--- config.mk ---
export PLATFORM = asap7
export DESIGN_NAME = instruction_fetch_unit
export DESIGN_NICKNAME = d
export VERILOG_FILES = /design/src/rtl/fetch_pkg.sv /design/src/rtl/fetch_fifo.sv /design/src/rtl/instruction_fetch_unit.sv
export SDC_FILE = /design/constraint.sdc
export NUM_CORES = 1
export LEC_CHECK = 0
export ABC_CLOCK_PERIOD_IN_PS = 360
export BUFFER_PORTS_ARGS = -buffer_cell BUFx2_ASAP7_75t_R
export CAP_MARGIN = 20
export CORE_ASPECT_RATIO = 1.2
export CORE_MARGIN = 3
export CORE_UTILIZATION = 34
export CORNER = TC
export DETAILED_ROUTE_END_ITERATION = 7
export GPL_TIMING_DRIVEN = 1
export PLACE_DENSITY = 0.58
export SLEW_MARGIN = 20
export SYNTH_ARGS = -nofsm -noshare
export SYNTH_HDL_FRONTEND = slang
export SYNTH_SLANG_ARGS = --single-unit
export TNS_END_PERCENT = 30
--- constraint.sdc ---
# times in ps, capacitances in fF
create_clock -name clk -period 360 [get_ports clk]
set_input_delay 36 -clock clk [delete_from_list [all_inputs] [get_ports clk]]
set_output_delay 36 -clock clk [all_outputs]
set_load 5 [all_outputs]
--- src/rtl/fetch_pkg.sv ---
// Shared widths, PC increment and the prefetch entry layout for the instruction
// fetch path.
package fetch_pkg;

    localparam int ADDR_W  = 64;
    localparam int INSTR_W = 32;

    localparam int unsigned PC_STEP = 4;

    typedef struct packed {
        logic [ADDR_W-1:0]  pc;
        logic [INSTR_W-1:0] instr;
    } fetch_entry_t;

endpackage : fetch_pkg

--- src/rtl/fetch_fifo.sv ---
// Prefetch FIFO of {pc, instruction} entries. Circular pointers carry an extra
// wrap bit, so that full and empty can be told apart without a separate flag.
module fetch_fifo
    import fetch_pkg::*;
#(
    parameter int DEPTH = 4
) (
    input  logic                     clk,
    input  logic                     rst_n,
    input  logic                     i_push,
    input  logic                     i_pop,
    input  logic                     i_flush,
    input  fetch_entry_t             i_wr_data,
    output fetch_entry_t             o_rd_data,
    output logic [$clog2(DEPTH):0]   o_count,
    output logic                     o_full,
    output logic                     o_empty
);

    localparam int PTR_W = $clog2(DEPTH);

    fetch_entry_t     r_mem [DEPTH];
    logic [PTR_W:0]   r_wr_ptr;
    logic [PTR_W:0]   r_rd_ptr;

    // NOTE: the storage is small, so it is reset as well; this keeps the head
    // outputs at zero out of reset instead of showing an unknown entry.
    always_ff @(posedge clk or negedge rst_n) begin
        if (!rst_n) begin
            for (int i = 0; i < DEPTH; i++) begin
                r_mem[i] <= '0;
            end
        end else if (i_push && !i_flush) begin
            r_mem[r_wr_ptr[PTR_W-1:0]] <= i_wr_data;
        end
    end

    always_ff @(posedge clk or negedge rst_n) begin
        if (!rst_n) begin
            r_wr_ptr <= '0;
            r_rd_ptr <= '0;
        end else if (i_flush) begin
            r_wr_ptr <= '0;
            r_rd_ptr <= '0;
        end else begin
            if (i_push) begin
                r_wr_ptr <= r_wr_ptr + 1'b1;
            end
            if (i_pop) begin
                r_rd_ptr <= r_rd_ptr + 1'b1;
            end
        end
    end

    assign o_rd_data = r_mem[r_rd_ptr[PTR_W-1:0]];
    assign o_count   = r_wr_ptr - r_rd_ptr;
    assign o_empty   = (r_wr_ptr == r_rd_ptr);
    assign o_full    = (r_wr_ptr[PTR_W] != r_rd_ptr[PTR_W]) &&
                       (r_wr_ptr[PTR_W-1:0] == r_rd_ptr[PTR_W-1:0]);

endmodule : fetch_fifo

--- src/rtl/instruction_fetch_unit.sv ---
// Instruction fetch front end: owns the PC, reads instruction_memory combinationally
// and buffers {pc, instruction} pairs for the decoder behind a valid/ready handshake.
module instruction_fetch_unit
    import fetch_pkg::*;
#(
    parameter int                DEPTH    = 4,
    parameter logic [ADDR_W-1:0] RESET_PC = '0
) (
    input  logic                     clk,
    input  logic                     rst_n,
    input  logic                     fetch_en,
    input  logic                     redirect_valid,
    input  logic [ADDR_W-1:0]        redirect_pc,
    output logic [ADDR_W-1:0]        adr,
    input  logic [INSTR_W-1:0]       Instruction,
    output logic                     instr_valid,
    input  logic                     instr_ready,
    output logic [INSTR_W-1:0]       instr_data,
    output logic [ADDR_W-1:0]        instr_pc,
    output logic [$clog2(DEPTH):0]   fifo_count
);

    logic [ADDR_W-1:0] r_fetch_pc;
    logic [ADDR_W-1:0] w_redirect_target;
    logic              w_pop_req;
    logic              w_pop;
    logic              w_push;
    logic              w_full;
    logic              w_empty;
    fetch_entry_t      w_wr_entry;
    fetch_entry_t      w_head;

    // A full FIFO still accepts a new word when the head leaves in the same cycle.
    assign w_pop_req = instr_valid & instr_ready;
    assign w_pop     = w_pop_req & ~redirect_valid;
    assign w_push    = fetch_en & ~redirect_valid & (~w_full | w_pop_req);

    assign w_redirect_target = redirect_pc & ~ADDR_W'(3);

    always_ff @(posedge clk or negedge rst_n) begin
        if (!rst_n) begin
            r_fetch_pc <= RESET_PC;
        end else if (redirect_valid) begin
            r_fetch_pc <= w_redirect_target;
        end else if (w_push) begin
            r_fetch_pc <= r_fetch_pc + ADDR_W'(PC_STEP);
        end
    end

    assign adr        = r_fetch_pc;
    assign w_wr_entry = '{pc: r_fetch_pc, instr: Instruction};

    fetch_fifo #(
        .DEPTH     (DEPTH)
    ) u_fetch_fifo (
        .clk       (clk),
        .rst_n     (rst_n),
        .i_push    (w_push),
        .i_pop     (w_pop),
        .i_flush   (redirect_valid),
        .i_wr_data (w_wr_entry),
        .o_rd_data (w_head),
        .o_count   (fifo_count),
        .o_full    (w_full),
        .o_empty   (w_empty)
    );

    assign instr_valid = ~w_empty;
    assign instr_data  = w_head.instr;
    assign instr_pc    = w_head.pc;

endmodule : instruction_fetch_unit

# Yosys cells after proc, flatten, opt, wreduce, memory -nomap -nowiden
# Cells that the tools add are included.
# op_classes
add_sub_neg	4
order_cmp	3
eq_ne	3
muxes	12
bitwise	10
n_reduce_logical	6
# op_table
op	n
$bwmux W384	1
$mux W96	3
$bmux W96 S2	1
$demux W96 S2	1
$mux W64	2
$add A64 B3 Y64 const B	1
$mux W3	4
$add A3 B1 Y3 const B	2
$ge A3 B3 Y1 const B	2
$not A2 Y3	2
$and A1 B1 Y1	4
$reduce_bool A2 Y1	2
$eq A3 B3 Y1	1
$logic_and A1 B1 Y1	3
$lt A3 B1 Y1 const B	1
$not A1 Y1	3
$sub A3 B3 Y3	1
$eq A2 B2 Y1	1
$logic_not A1 Y1	1
$ne A1 B1 Y1	1
$or A1 B1 Y1	1
# word_totals
ff_bits	454
input_bits	101
out_inout_bits	164
elab_cells	49

# Longest topological paths before layout
# Gate-level depths: netlist (run 1).
# depth
depth_word	7
ltp_mapped	10
mapped_depth_nobuf	6

# Modules after synthesis
# A second synthesis (run 1) with hierarchy kept.
# hier_totals
hier_cells	2825
hier_area_um2	377.141
# by_module_without_submodules
mod	instances	cells_each	area_per_inst_um2	seq_area_each_um2
fetch_fifo	1	2340	314.476	147.841
instruction_fetch_unit	1	485	62.665	23.503

# Worst setup path after synthesis (run 1)
# Ideal clock, no wire load.
# synth_path
path_type	register -> register
from	reg u_fetch_fifo.r_wr_ptr[0]
to	reg u_fetch_fifo.r_mem[41] (netlist bit)
setup_time_ps	18.8
arrival_ps	323.8
required_ps	341.2
path_slack_ps	17.4
path_stages_with_launch	11
n_path_buf	4
period_less_slack_ps	342.6
path_cell_list	DFFASRHQNx1 > BUFx3 > XNOR2x2 > INVx2 > OR4x2 > BUFx3 > AND4x2 > BUFx4f > BUFx3 > NAND2x1 > OA21x2
# synth_between
elab_chain_cells	6
elab_cells_between_ends	16
classes_between	order compare: 2; eq/ne: 2; mux: 3; bitwise: 6; reduce/logical: 3
# synth_rtl
item	line	text
from (decl)	fetch_fifo.sv:23	logic [PTR_W:0] r_wr_ptr;
from (signal assigned)	fetch_fifo.sv:47	r_wr_ptr <= r_wr_ptr + 1'b1;
$not A2 Y3 (implied by the code), or another cell as far along	fetch_fifo.sv:34	r_mem[r_wr_ptr[PTR_W-1:0]] <= i_wr_data;
$ge A3 B3 Y1 (implied by the code), or another cell as far along	fetch_fifo.sv:34	
$logic_and A1 B1 Y1 (implied by the code), or another cell as far along	fetch_fifo.sv:34	
$mux W96 (implied by the code) or $or A1 B1 Y1 (tied branches)	fetch_fifo.sv:34, instruction_fetch_unit.sv:36	
$demux W96 S2 or $and A1 B1 Y1 (tied branches)	fetch_fifo.sv:34, instruction_fetch_unit.sv:36	
$bwmux W384 or $logic_and A1 B1 Y1 (tied branches)	fetch_fifo.sv:34, fetch_fifo.sv:33	
to (signal, indexed assignment)	fetch_fifo.sv:34	
to (decl)	fetch_fifo.sv:22	fetch_entry_t r_mem [DEPTH];
# Parallel ways exist; a longest one is shown, timed or not.
# A chain may end at the register's enable or synchronous reset.

# Worst setup path after layout (run 1)
# layout_path
from	reg u_fetch_fifo.r_rd_ptr[1]
to	reg u_fetch_fifo.r_mem[317] (netlist bit)
# layout_between
elab_chain_cells	6
elab_cells_between_ends	9
classes_between	eq/ne: 2; bitwise: 5; reduce/logical: 2
# layout_rtl
item	line	text
from (decl)	fetch_fifo.sv:24	logic [PTR_W:0] r_rd_ptr;
from (signal assigned)	fetch_fifo.sv:50	r_rd_ptr <= r_rd_ptr + 1'b1;
$eq A3 B3 Y1 or $eq A2 B2 Y1 (tied branches)	fetch_fifo.sv:57, fetch_fifo.sv:59	
$not A1 Y1 or $logic_and A1 B1 Y1 (tied branches)	instruction_fetch_unit.sv:68, fetch_fifo.sv:58	
$and A1 B1 Y1 or $not A1 Y1 (tied branches)	instruction_fetch_unit.sv:34, instruction_fetch_unit.sv:36	
$or A1 B1 Y1 (*)	instruction_fetch_unit.sv:36	assign w_push = fetch_en & ~redirect_valid & (~w_full | w_pop_req);
$and A1 B1 Y1 (*)	instruction_fetch_unit.sv:36	
$logic_and A1 B1 Y1 (*)	fetch_fifo.sv:33	end else if (i_push && !i_flush) begin
# Every way passes the cells marked *; elsewhere a longest branch is shown, timed or not.

==> results.cfg, run 1 <==
[route]
dr_wl_m4_um = 1570
m3_wirelength_um = 4965
first_pass_iters = 4
ant_nets = 0
drc_marker_count_from_the_first_detailed_route_iteration = 517
route.layer.m2.wl_um = 4304
drt_drc_violations_left = 0
post_drt_wl_per_cell_um = 2.840
routed-via-count = 28120
totalWireLength_um = 11050
route.detailed.vias_per_inst = 7.225

[global_routing]
m3_usage = 0.1578
gr-usage-m2 = 0.2062
grt_first_pass_wirelength_um = 15580
grt_max_degree = 97
busiest_layer = M2
global_route.usage.total = 0.08380
first_global_vias = 24390
global_route.overflow_total = 0
grt.m4_usage = 0.03510

[floorplan]
floorplan.die.width_um = 35.76
initial_core_util = 0.3441
placementRows = 131
pin_count = 265
fp.dieArea_mm2 = 0.001492
height_of_the_die_um = 41.72
core_area_mm2 = 0.001050

[sta]
finalMaxSlewViolations = 0
worst_clock_skew_ps = 14.66
min_period_ps = 387.7
max_clock_freq_ghz = 2.580
rsz_0062_raised_after_global_routing = yes
tns_ps = -5062
hold_viol_final = 0
postLayoutSetupSlackWorst_ps = -27.65
final_min_period_over_clock_period = 1.077
timing.final.setup_violations = 398
slew_headroom = 0.3887
worstMarginPinSlew_ps = 195.6

[critical_path]
worstReg2RegEnd = u_fetch_fifo.r_mem[317]
type_of_element_launching_the_critical_path = register
worstReg2RegStart = u_fetch_fifo.r_rd_ptr[1]
worstSetupEndpointType = register
crit_path_max_incr_delay_ps = 61
slowest_stage = DFFASRHQNx1_ASAP7_75t_R
critical_path.max_fanout = 35
required_ps = 452
reg2reg_slack_ps = -28
cp.arrival_ps = 480
timing.reg2reg.worst_path_depth = 9
crit_chain = BUFx6f -> BUFx3 -> XOR2x2 -> OR4x2 -> AND5x1 -> BUFx6f -> BUFx10 -> AND2x2 -> AO21x1
cpLargestDelayFamily = simple AND/OR/NAND/NOR gates
path_common_cell = BUFx6f_ASAP7_75t_R
crit_type = register to register
crit_buf_inv = 4

[yosys]
synthAdderAreaFrac = 0.0005648
yosysSeqAreaShare = 0.4657
syn_avg_cell_area_um2 = 0.1405
register_bit_total_from_synthesis = 444
yosysTopAreaCellShare = 0.4657
dominantRegCellSynth = DFFASRHQNx1_ASAP7_75t_R
synth_compound_area_frac = 0.2361
post_synth_most_frequent_cells = DFFASRHQNx1_ASAP7_75t_R (444), AO21x1_ASAP7_75t_R (348), INVx1_ASAP7_75t_R (272)
synthArstFlopShare = 1.000
synth_most_common_cell = DFFASRHQNx1_ASAP7_75t_R
synth_top_cells_by_area = DFFASRHQNx1_ASAP7_75t_R (47%), AO21x1_ASAP7_75t_R (8.4%), NAND2x1_ASAP7_75t_R (5.5%)
number_of_distinct_library_cells_after_synthesis = 45
combinational_family_with_the_most_area_after_synthesis = compound AO/OA/AOI/OAI gates
synth_xor_xnor_area_share = 0.01065
synth_simple_gate_area_share = 0.2028
yosysWarnings = 1
synthesis.instances = 2573
yosys.area.top_type = DFFASRHQNx1_ASAP7_75t_R
synth_area_um2 = 361.4

[run_status]
status = finished, violations left
violations = setup timing

[placed_design]
gp_congestion = 0.5877
port_buffers = 258
pre_cts_slack_ps = 10.01
hpwl_um = 6921

[layout]
area_delta_synth_final_pct = 25.85
fillerInstances = 5306
antenna-diode-count = 0
final_layout_size_suffix_gt1_frac = 0.3808
layout.area.seq_um2 = 168.3
multi_input_combinational_cell_area_um2 = 164.5
finish.net_count = 3647

[power]
static-leakage-power_nw = 362.2
vdd_drop_max_mv = 3.850
power.density_cell_area_mw_per_mm2 = 11830

[hold_path]
min_path_cells = 5
hold_class = input port to register
hold_path_end = adr[2]
worstHoldStart = redirect_pc[2]

[run]
timing.max_cap.violations = 0

[cts]
clock_sink_count = 444
clock_latency_ps = 105
h-tree-depth = 1
root_buffer = BUFx8_ASAP7_75t_R
cts.reportedPaths.clkPinSlew_ps = 18
tritoncts.num_buffers = 27
tritoncts = done
clockBufferDepth = 3
-- cells by family (layout without fill, tap and decap cells) --
group           after synthesis  count (layout)
fa+ha+maj                     1               1
simple gates                799             799
xor+xnor                     24              24
flops                       444             444
buf+inv                     513            1058
other cells                   2             448
compound gates              790             790
-- layout by cell type (no fill, tap or decap), types with 27 or more instances in the layout --
cell	instances
AND2x2_ASAP7_75t_R	207
AO21x1_ASAP7_75t_R	348
AO31x2_ASAP7_75t_R	27
AOI21x1_ASAP7_75t_R	128
BUFx12f_ASAP7_75t_R	28
BUFx16f_ASAP7_75t_R	33
BUFx2_ASAP7_75t_R	473
BUFx3_ASAP7_75t_R	163
BUFx6f_ASAP7_75t_R	42
DFFASRHQNx1_ASAP7_75t_R	444
INVx1_ASAP7_75t_R	269
NAND2x1_ASAP7_75t_R	215
NOR2x1_ASAP7_75t_R	179
OA211x2_ASAP7_75t_R	101
OA21x2_ASAP7_75t_R	134
OR3x1_ASAP7_75t_R	34
OR4x1_ASAP7_75t_R	42
TIEHIx1_ASAP7_75t_R	444
-- metrics by stage --
step | hold WS, ps | instances | util | power, mW | cell area (µm²)
5_1_grt | 0.6322 | 3892 | 0.4330 | 5.568 | 454.8
3_3_place_gp | 50.48 | 3500 | 0.3864 | 4.040 | 406.0
2_1_floorplan | 14.84 | 3019 | - | 3.575 | 380.9
6_report | 7.149 | 3892 | 0.4330 | 5.382 | 454.8
4_1_cts | 0.4585 | 3867 | 0.4274 | 5.390 | 449.0
3_5_place_dp | 50.09 | 3500 | 0.3864 | 4.050 | 406.0
-- cell type report --
| cell class | instances | share of cell area |
|---|---|---|
| tap | 328 | 0.02103 |
| timing repair inverter | 1 | 0.0001923 |
| tie | 448 | 0.04308 |
| multi-input combinational | 1614 | 0.3616 |
| sequential | 444 | 0.3700 |
| inverter | 273 | 0.02667 |
| clock inverter | 9 | 0.001763 |
| clock buffer | 39 | 0.02218 |
| timing repair buffer | 736 | 0.1534 |
-- worst reg2reg max path, stage delays in order, from the launching register on --
cell,delay (ps)
DFFASRHQNx1_ASAP7_75t_R,61
BUFx6f_ASAP7_75t_R,31
BUFx3_ASAP7_75t_R,25
XOR2x2_ASAP7_75t_R,27
OR4x2_ASAP7_75t_R,58
AND5x1_ASAP7_75t_R,39
BUFx6f_ASAP7_75t_R,25
BUFx10_ASAP7_75t_R,30
AND2x2_ASAP7_75t_R,61
AO21x1_ASAP7_75t_R,22
-- where the power goes --
part           total (mW)  switching, mW  internal [mW]
clock                1.14          0.547          0.597
combinational        2.12           1.11           1.01
sequential           2.12          0.276           1.85
total                5.38           1.93           3.45
-- worst max path at each step --
stage | startpoint | to | slack (ps) | depth (start not counted)
3_3_place_gp | u_fetch_fifo.r_rd_ptr[1] | adr[54] | 11 | 7
5_1_grt | u_fetch_fifo.r_rd_ptr[1] | instr_pc[37] | -40 | 7
2_1_floorplan | u_fetch_fifo.r_wr_ptr[0] | u_fetch_fifo.r_mem[41] | 17 | 10
4_1_cts | u_fetch_fifo.r_rd_ptr[1] | instr_data[18] | -30 | 7
3_5_place_dp | u_fetch_fifo.r_wr_ptr[2] | adr[54] | 10 | 7
6_report | u_fetch_fifo.r_rd_ptr[1] | u_fetch_fifo.r_mem[317] | -28 | 9
-- registers in the layout, summed over array words and instances (netlist names) --
name                   count
adr                       62
u_fetch_fifo.r_wr_ptr      3
u_fetch_fifo.r_rd_ptr      3
u_fetch_fifo.r_mem       376
-- per-layer routing --
metal	vias up	part of all wire
M4	182	0.14
M7	-	0
M5	8	0.018
M2	16100	0.39
M3	1866	0.45
M1	9960	-
M6	2	0.0010
-- timing repair --
item / in CTS / in global routing
gates cloned: 25 / 10
endpoints found under the setup margin: 97 / 493
pin swaps: 22 / 27
resized for setup: 209 / 49
setup buffers: 6 / 13
hold endpoints to repair: 295 / 2
hold buffers: 288 / 2
(Power assumes the default switching activity.)
==> run 2: changes to the inputs <==
- ABC_CLOCK_PERIOD_IN_PS: 360 -> 394
- PLACE_DENSITY: 0.58 -> default
- clock period: 360 -> 394 ps (I/O delays scaled with it)
==> run 2 against run 1 <==
  * Critical endpoint is now instr_pc[2]
  * Critical path type is now register to primary output
  * Clock skew fell by 3.6 ps
  * Count of clock-buffer cells in the layout is 2 lower
  * Largest power group unchanged
  * Cell area fell by 1.5%
  * First-iteration DRC count is 11% lower
  * Clock power down 7%
  * Sequential share of layout area rose by 0.56 points
  * The flow still finishes with violations (setup timing)
  * Largest cell class unchanged
  * Flip-flop and latch count is the same
  * Worst hold slack gained 0.25 ps
  * Critical path depth down 2
==> results.cfg, run 2 (synthesis gave the netlist of run 1 again) <==
[global_routing]
global_route.usage.total = 0.07901
grt_max_degree = 97
gr-usage-m2 = 0.1976
global_route.overflow_total = 0
grt_first_pass_wirelength_um = 14790
first_global_vias = 23670
m3_usage = 0.1452
grt.m4_usage = 0.03328
busiest_layer = M2

[critical_path]
timing.critical_path.to = instr_pc[2]
critical_path_depth = 7
slowest_stage = DFFASRHQNx1_ASAP7_75t_R
worstReg2RegStart = u_fetch_fifo.r_rd_ptr[1]
crit_path_max_incr_delay_ps = 68
crit_chain = BUFx6f -> BUFx3 -> BUFx16f -> NAND2x1 -> OA211x2 -> AO21x1 -> BUFx3
timing.reg2reg.worst_path_depth = 11
crit_type = register to primary output
worstSetupEndpointType = primary output
timing.critical_path.from = u_fetch_fifo.r_rd_ptr[1]
required_ps = 355
type_of_element_launching_the_critical_path = register
reg2reg_slack_ps = -5
path_common_cell = BUFx3_ASAP7_75t_R
cp.arrival_ps = 362
cpLargestDelayFamily = buffers and inverters
critical_path.max_fanout = 22
worstReg2RegEnd = adr[22]
crit_buf_inv = 4

[sta]
worstMarginPinSlew_ps = 196.8
final_min_period_over_clock_period = 1.018
timing.final.setup_violations = 18
slew_headroom = 0.3848
postLayoutSetupSlackWorst_ps = -6.930
max_clock_freq_ghz = 2.494
finalMaxSlewViolations = 0
worst_clock_skew_ps = 11.10
hold_viol_final = 0
min_period_ps = 400.9
rsz_0062_raised_after_global_routing = yes

[placed_design]
hpwl_um = 6833
placed_cells_incl_taps = 3469
pre_cts_slack_ps = 17.78
gp_congestion = 0.5754
port_buffers = 258
placed_cell_area_um2 = 402.9

[route]
drc_marker_count_from_the_first_detailed_route_iteration = 460
first_pass_iters = 4
routed-via-count = 27840
post_drt_wl_per_cell_um = 2.793
route.detailed.vias_per_inst = 7.231
totalWireLength_um = 10750
drt_drc_violations_left = 0
ant_nets = 0

[cts]
clock_latency_ps = 103
tritoncts = done
root_buffer = BUFx8_ASAP7_75t_R
cts.reportedPaths.clkPinSlew_ps = 18
clock_sink_count = 444
h-tree-depth = 1
clockBufferDepth = 3
tritoncts.num_buffers = 26

[floorplan]
placementRows = 131
initial_core_util = 0.3441
pin_count = 265
floorplan.die.width_um = 35.76
core_area_mm2 = 0.001050
height_of_the_die_um = 41.72
fp.dieArea_mm2 = 0.001492

[layout]
finish.net_count = 3604
final_design_area_no_fill_um2 = 448.1
layout_common_cells = BUFx2_ASAP7_75t_R (463), DFFASRHQNx1_ASAP7_75t_R (444), TIEHIx1_ASAP7_75t_R (444), AO21x1_ASAP7_75t_R (347), INVx1_ASAP7_75t_R (269)
area_delta_synth_final_pct = 23.98
multi_input_combinational_cell_area_um2 = 164.6
register_ranked_first_by_flip_flop_count = u_fetch_fifo.r_mem
layout_commonest_cell = BUFx2_ASAP7_75t_R
antenna-diode-count = 0
final_layout_size_suffix_gt1_frac = 0.3765
largest_register_ff_count = 376
fillerInstances = 5344
layout.area.seq_um2 = 168.3
finish.cell_count_without_fillers = 3850

[power]
static-leakage-power_nw = 340.1
vdd_drop_max_mv = 3.796
power.density_cell_area_mw_per_mm2 = 10990

[run_status]
status = finished, violations left
violations = setup timing

[hold_path]
worstHoldStart = redirect_pc[62]
hold_class = input port to register

[run]
timing.max_cap.violations = 0
==> run 2: worst register-to-register path, stage delays in order (launching register included) <==
cell and delay [ps]:
DFFASRHQNx1_ASAP7_75t_R 70, BUFx6f_ASAP7_75t_R 29, BUFx3_ASAP7_75t_R 21, XOR2x2_ASAP7_75t_R 27, OR4x2_ASAP7_75t_R 48, BUFx6f_ASAP7_75t_R 24, BUFx6f_ASAP7_75t_R 24, AND3x4_ASAP7_75t_R 36
BUFx6f_ASAP7_75t_R 21, OA211x2_ASAP7_75t_R 38, AO221x1_ASAP7_75t_R 30, BUFx2_ASAP7_75t_R 20
==> run 2: report_power, final <==
part           internal, mW  total, mW  switching [mW]
sequential             1.68       1.94           0.259
clock                 0.550       1.06           0.513
combinational         0.918       1.92           0.998
==> run 2: metrics by stage <==
step | hold slack (ps) | setup TNS, ps | power (mW) | util
2_1_floorplan | 18.24 | 0 | 3.266 | -
6_report | 7.398 | -40.27 | 4.924 | 0.4266
3_5_place_dp | 59.99 | 0 | 3.692 | 0.3835
5_1_grt | 1.384 | -1345 | 5.095 | 0.4266
4_1_cts | 0.01692 | -338.0 | 4.858 | 0.4183
3_3_place_gp | 59.49 | 0 | 3.682 | 0.3835
==> run 2: layout make-up <==
type / instances / share of cell area
clock buffer: 37 / 0.02235
clock inverter: 11 / 0.004002
inverter: 273 / 0.02691
multi-input combinational: 1614 / 0.3672
sequential: 444 / 0.3756
tap: 328 / 0.02135
tie: 448 / 0.04373
timing repair buffer: 695 / 0.1388
==> run 2: layer usage <==
metal / wire (µm) / up-vias
M5: 218 / 4
M7: 0 / -
M6: 5 / 0
M3: 4804 / 1799
M1: - / 9876
M4: 1529 / 159
M2: 4195 / 16000
==> run 2: worst min path at each step <==
stage	to	slack, ps	depth (start not counted)
5_1_grt	adr[52]	1	6
2_1_floorplan	adr[10]	18	0
4_1_cts	adr[52]	0.02	6
3_5_place_dp	u_fetch_fifo.r_mem[255]	60	1
6_report	adr[62]	7	5
3_3_place_gp	u_fetch_fifo.r_mem[154]	59	1
==> run 2: timing repair <==
action,in CTS,in global routing
endpoints found under the hold margin,273,0
setup buffers,3,14
pin swaps,44,38
setup endpoints to repair,96,336
hold buffers,300,0
cloned,2,16
==> run 3: changes to the inputs <==
- SETUP_SLACK_MARGIN: default -> 10.0
==> run 3 against run 2 <==
  * The run still ends with setup timing unresolved
  * Via count is 1.7% higher
  * Sequential share of layout area is 0.92 points lower
  * Count of clock-buffer cells in the layout stayed put
  * Sequential power hardly changed
  * Critical path depth is 2 higher
  * Global-route usage is 0.083 points higher
  * Power is 1.3% higher
  * Highest routed layer is now M5
  * Die area stayed put
  * Critical path type is now register to register
==> results.cfg, run 3 (synthesis gave the netlist of run 1 again) <==
[layout]
layout_commonest_cell = BUFx2_ASAP7_75t_R
finish.cell_count_without_fillers = 3878
final_design_area_no_fill_um2 = 459.4
final_layout_size_suffix_gt1_frac = 0.3876
layout.area.seq_um2 = 168.3
register_ranked_first_by_flip_flop_count = u_fetch_fifo.r_mem
fillerInstances = 5272
multi_input_combinational_cell_area_um2 = 165.7
finish.net_count = 3632
largest_register_ff_count = 376
layout_common_cells = BUFx2_ASAP7_75t_R (445), DFFASRHQNx1_ASAP7_75t_R (444), TIEHIx1_ASAP7_75t_R (444), AO21x1_ASAP7_75t_R (347), INVx1_ASAP7_75t_R (269)
area_delta_synth_final_pct = 27.10
antenna-diode-count = 0

[route]
first_pass_iters = 4
totalWireLength_um = 11350
m3_wirelength_um = 5123
route.layer.m2.wl_um = 4342
dr_wl_m4_um = 1620
routed-via-count = 28310
post_drt_wl_per_cell_um = 2.927
drc_marker_count_from_the_first_detailed_route_iteration = 542
route.detailed.vias_per_inst = 7.301
ant_nets = 0
drt_drc_violations_left = 0

[sta]
min_period_ps = 412.5
postLayoutSetupSlackWorst_ps = -18.48
hold_viol_final = 0
max_clock_freq_ghz = 2.424
rsz_0062_raised_after_global_routing = yes
timing.final.setup_violations = 45
worstMarginPinSlew_ps = 198.2
tns_ps = -240.9
final_min_period_over_clock_period = 1.047
slew_headroom = 0.3805
worst_clock_skew_ps = 11.12
finalMaxSlewViolations = 0

[critical_path]
type_of_element_launching_the_critical_path = register
cp.arrival_ps = 490
required_ps = 471
crit_type = register to register
timing.reg2reg.worst_path_depth = 9
worstReg2RegStart = u_fetch_fifo.r_rd_ptr[1]
worstSetupEndpointType = register
critical_path.max_fanout = 45
timing.critical_path.from = u_fetch_fifo.r_rd_ptr[1]

[global_routing]
grt_max_degree = 97
first_global_vias = 23660
grt_first_pass_wirelength_um = 14920
global_route.overflow_total = 0
global_route.usage.total = 0.07984

[floorplan]
fp.dieArea_mm2 = 0.001492
pin_count = 265
floorplan.die.width_um = 35.76
height_of_the_die_um = 41.72
core_area_mm2 = 0.001050
initial_core_util = 0.3441
placementRows = 131

[placed_design]
pre_cts_slack_ps = 17.78
placed_cell_area_um2 = 402.9
placed_cells_incl_taps = 3469
hpwl_um = 6833
port_buffers = 258
gp_congestion = 0.5754

[cts]
h-tree-depth = 1
tritoncts = done
cts.reportedPaths.clkPinSlew_ps = 18
tritoncts.num_buffers = 26
clock_sink_count = 444
root_buffer = BUFx8_ASAP7_75t_R
clockBufferDepth = 3
clock_latency_ps = 103

[hold_path]
min_path_cells = 5
worstHoldStart = redirect_pc[62]
hold_class = input port to register

[run]
timing.max_cap.violations = 0

[run_status]
violations = setup timing
status = finished, violations left

[power]
power.density_cell_area_mw_per_mm2 = 10850
vdd_drop_max_mv = 3.820
static-leakage-power_nw = 371.9
-- run 3: changes by cell type in the layout (fill, tap and decap cells not counted), moves of 2 or more --
cell,change
BUFx12f_ASAP7_75t_R,+25
BUFx2_ASAP7_75t_R,-18
NAND2x1_ASAP7_75t_R,-17
NAND2x2_ASAP7_75t_R,+17
BUFx6f_ASAP7_75t_R,+14
BUFx3_ASAP7_75t_R,-8
BUFx10_ASAP7_75t_R,+5
BUFx16f_ASAP7_75t_R,+4
BUFx5_ASAP7_75t_R,+2
BUFx8_ASAP7_75t_R,+2
NOR2x1_ASAP7_75t_R,-2
NOR2x2_ASAP7_75t_R,+2
-- run 3: per-stage QoR --
stage                     total power [mW]  utilization  hold slack, ps
after global placement               3.682       0.3835           59.49
after detailed placement             3.692       0.3835           59.99
after global routing                 5.154       0.4373           1.334
after floorplan                      3.266            -           18.24
final                                4.986       0.4373           7.480
after CTS                            4.832       0.4180         0.01692
-- run 3: per-layer routing --
layer | global-route usage | part of all wire | vias up
M1 | - | - | 9932
M4 | 0.03254 | 0.14 | 172
M3 | 0.1474 | 0.45 | 1991
M6 | 0 | 0 | 0
M7 | 0 | 0 | -
M5 | 0.01189 | 0.023 | 0
M2 | 0.2000 | 0.38 | 16220
-- run 3: worst paths after layout --
check                                     endpoint  slack [ps]
setup / recovery            u_fetch_fifo.r_mem[76]         -18
hold / removal                             adr[62]           7
setup reg to reg            u_fetch_fifo.r_mem[76]         -18
hold reg to reg            u_fetch_fifo.r_mem[142]          59
max in group asynchronous  u_fetch_fifo.r_mem[374]         288
min in group asynchronous  u_fetch_fifo.r_mem[131]          22
-- run 3: report_power, final --
| part | leakage, nW | switching (mW) | internal, mW |
|---|---|---|---|
| sequential | 78.6 | 0.264 | 1.68 |
| clock | 17.0 | 0.513 | 0.550 |
| combinational | 276 | 1.02 | 0.958 |
-- run 3: cell type report --
| type | instances | share of cell area |
|---|---|---|
| sequential | 444 | 0.3664 |
| multi-input combinational | 1614 | 0.3607 |
| timing repair buffer | 723 | 0.1575 |
| tie | 448 | 0.04266 |
| inverter | 273 | 0.02625 |
| clock buffer | 37 | 0.02180 |
| tap | 328 | 0.02082 |
| clock inverter | 11 | 0.003904 |
-- run 3: repair_timing --
| item | in CTS | in global routing |
|---|---|---|
| pin swaps | 37 | 76 |
| cloned | 5 | 40 |
| endpoints found under the hold margin | 273 | 0 |
| hold buffers | 284 | 0 |
| endpoints found under the setup margin | 96 | 408 |
| setup buffers | 3 | 30 |
-- run 3: critical path, cell delays in order (launching register included) --
cell and delay (ps):
DFFASRHQNx1_ASAP7_75t_R 70, BUFx6f_ASAP7_75t_R 32, BUFx6f_ASAP7_75t_R 20, XOR2x2_ASAP7_75t_R 26, OR4x2_ASAP7_75t_R 54, BUFx3_ASAP7_75t_R 27
AND4x2_ASAP7_75t_R 31, BUFx12f_ASAP7_75t_R 28, NAND2x2_ASAP7_75t_R 32, OA21x2_ASAP7_75t_R 25
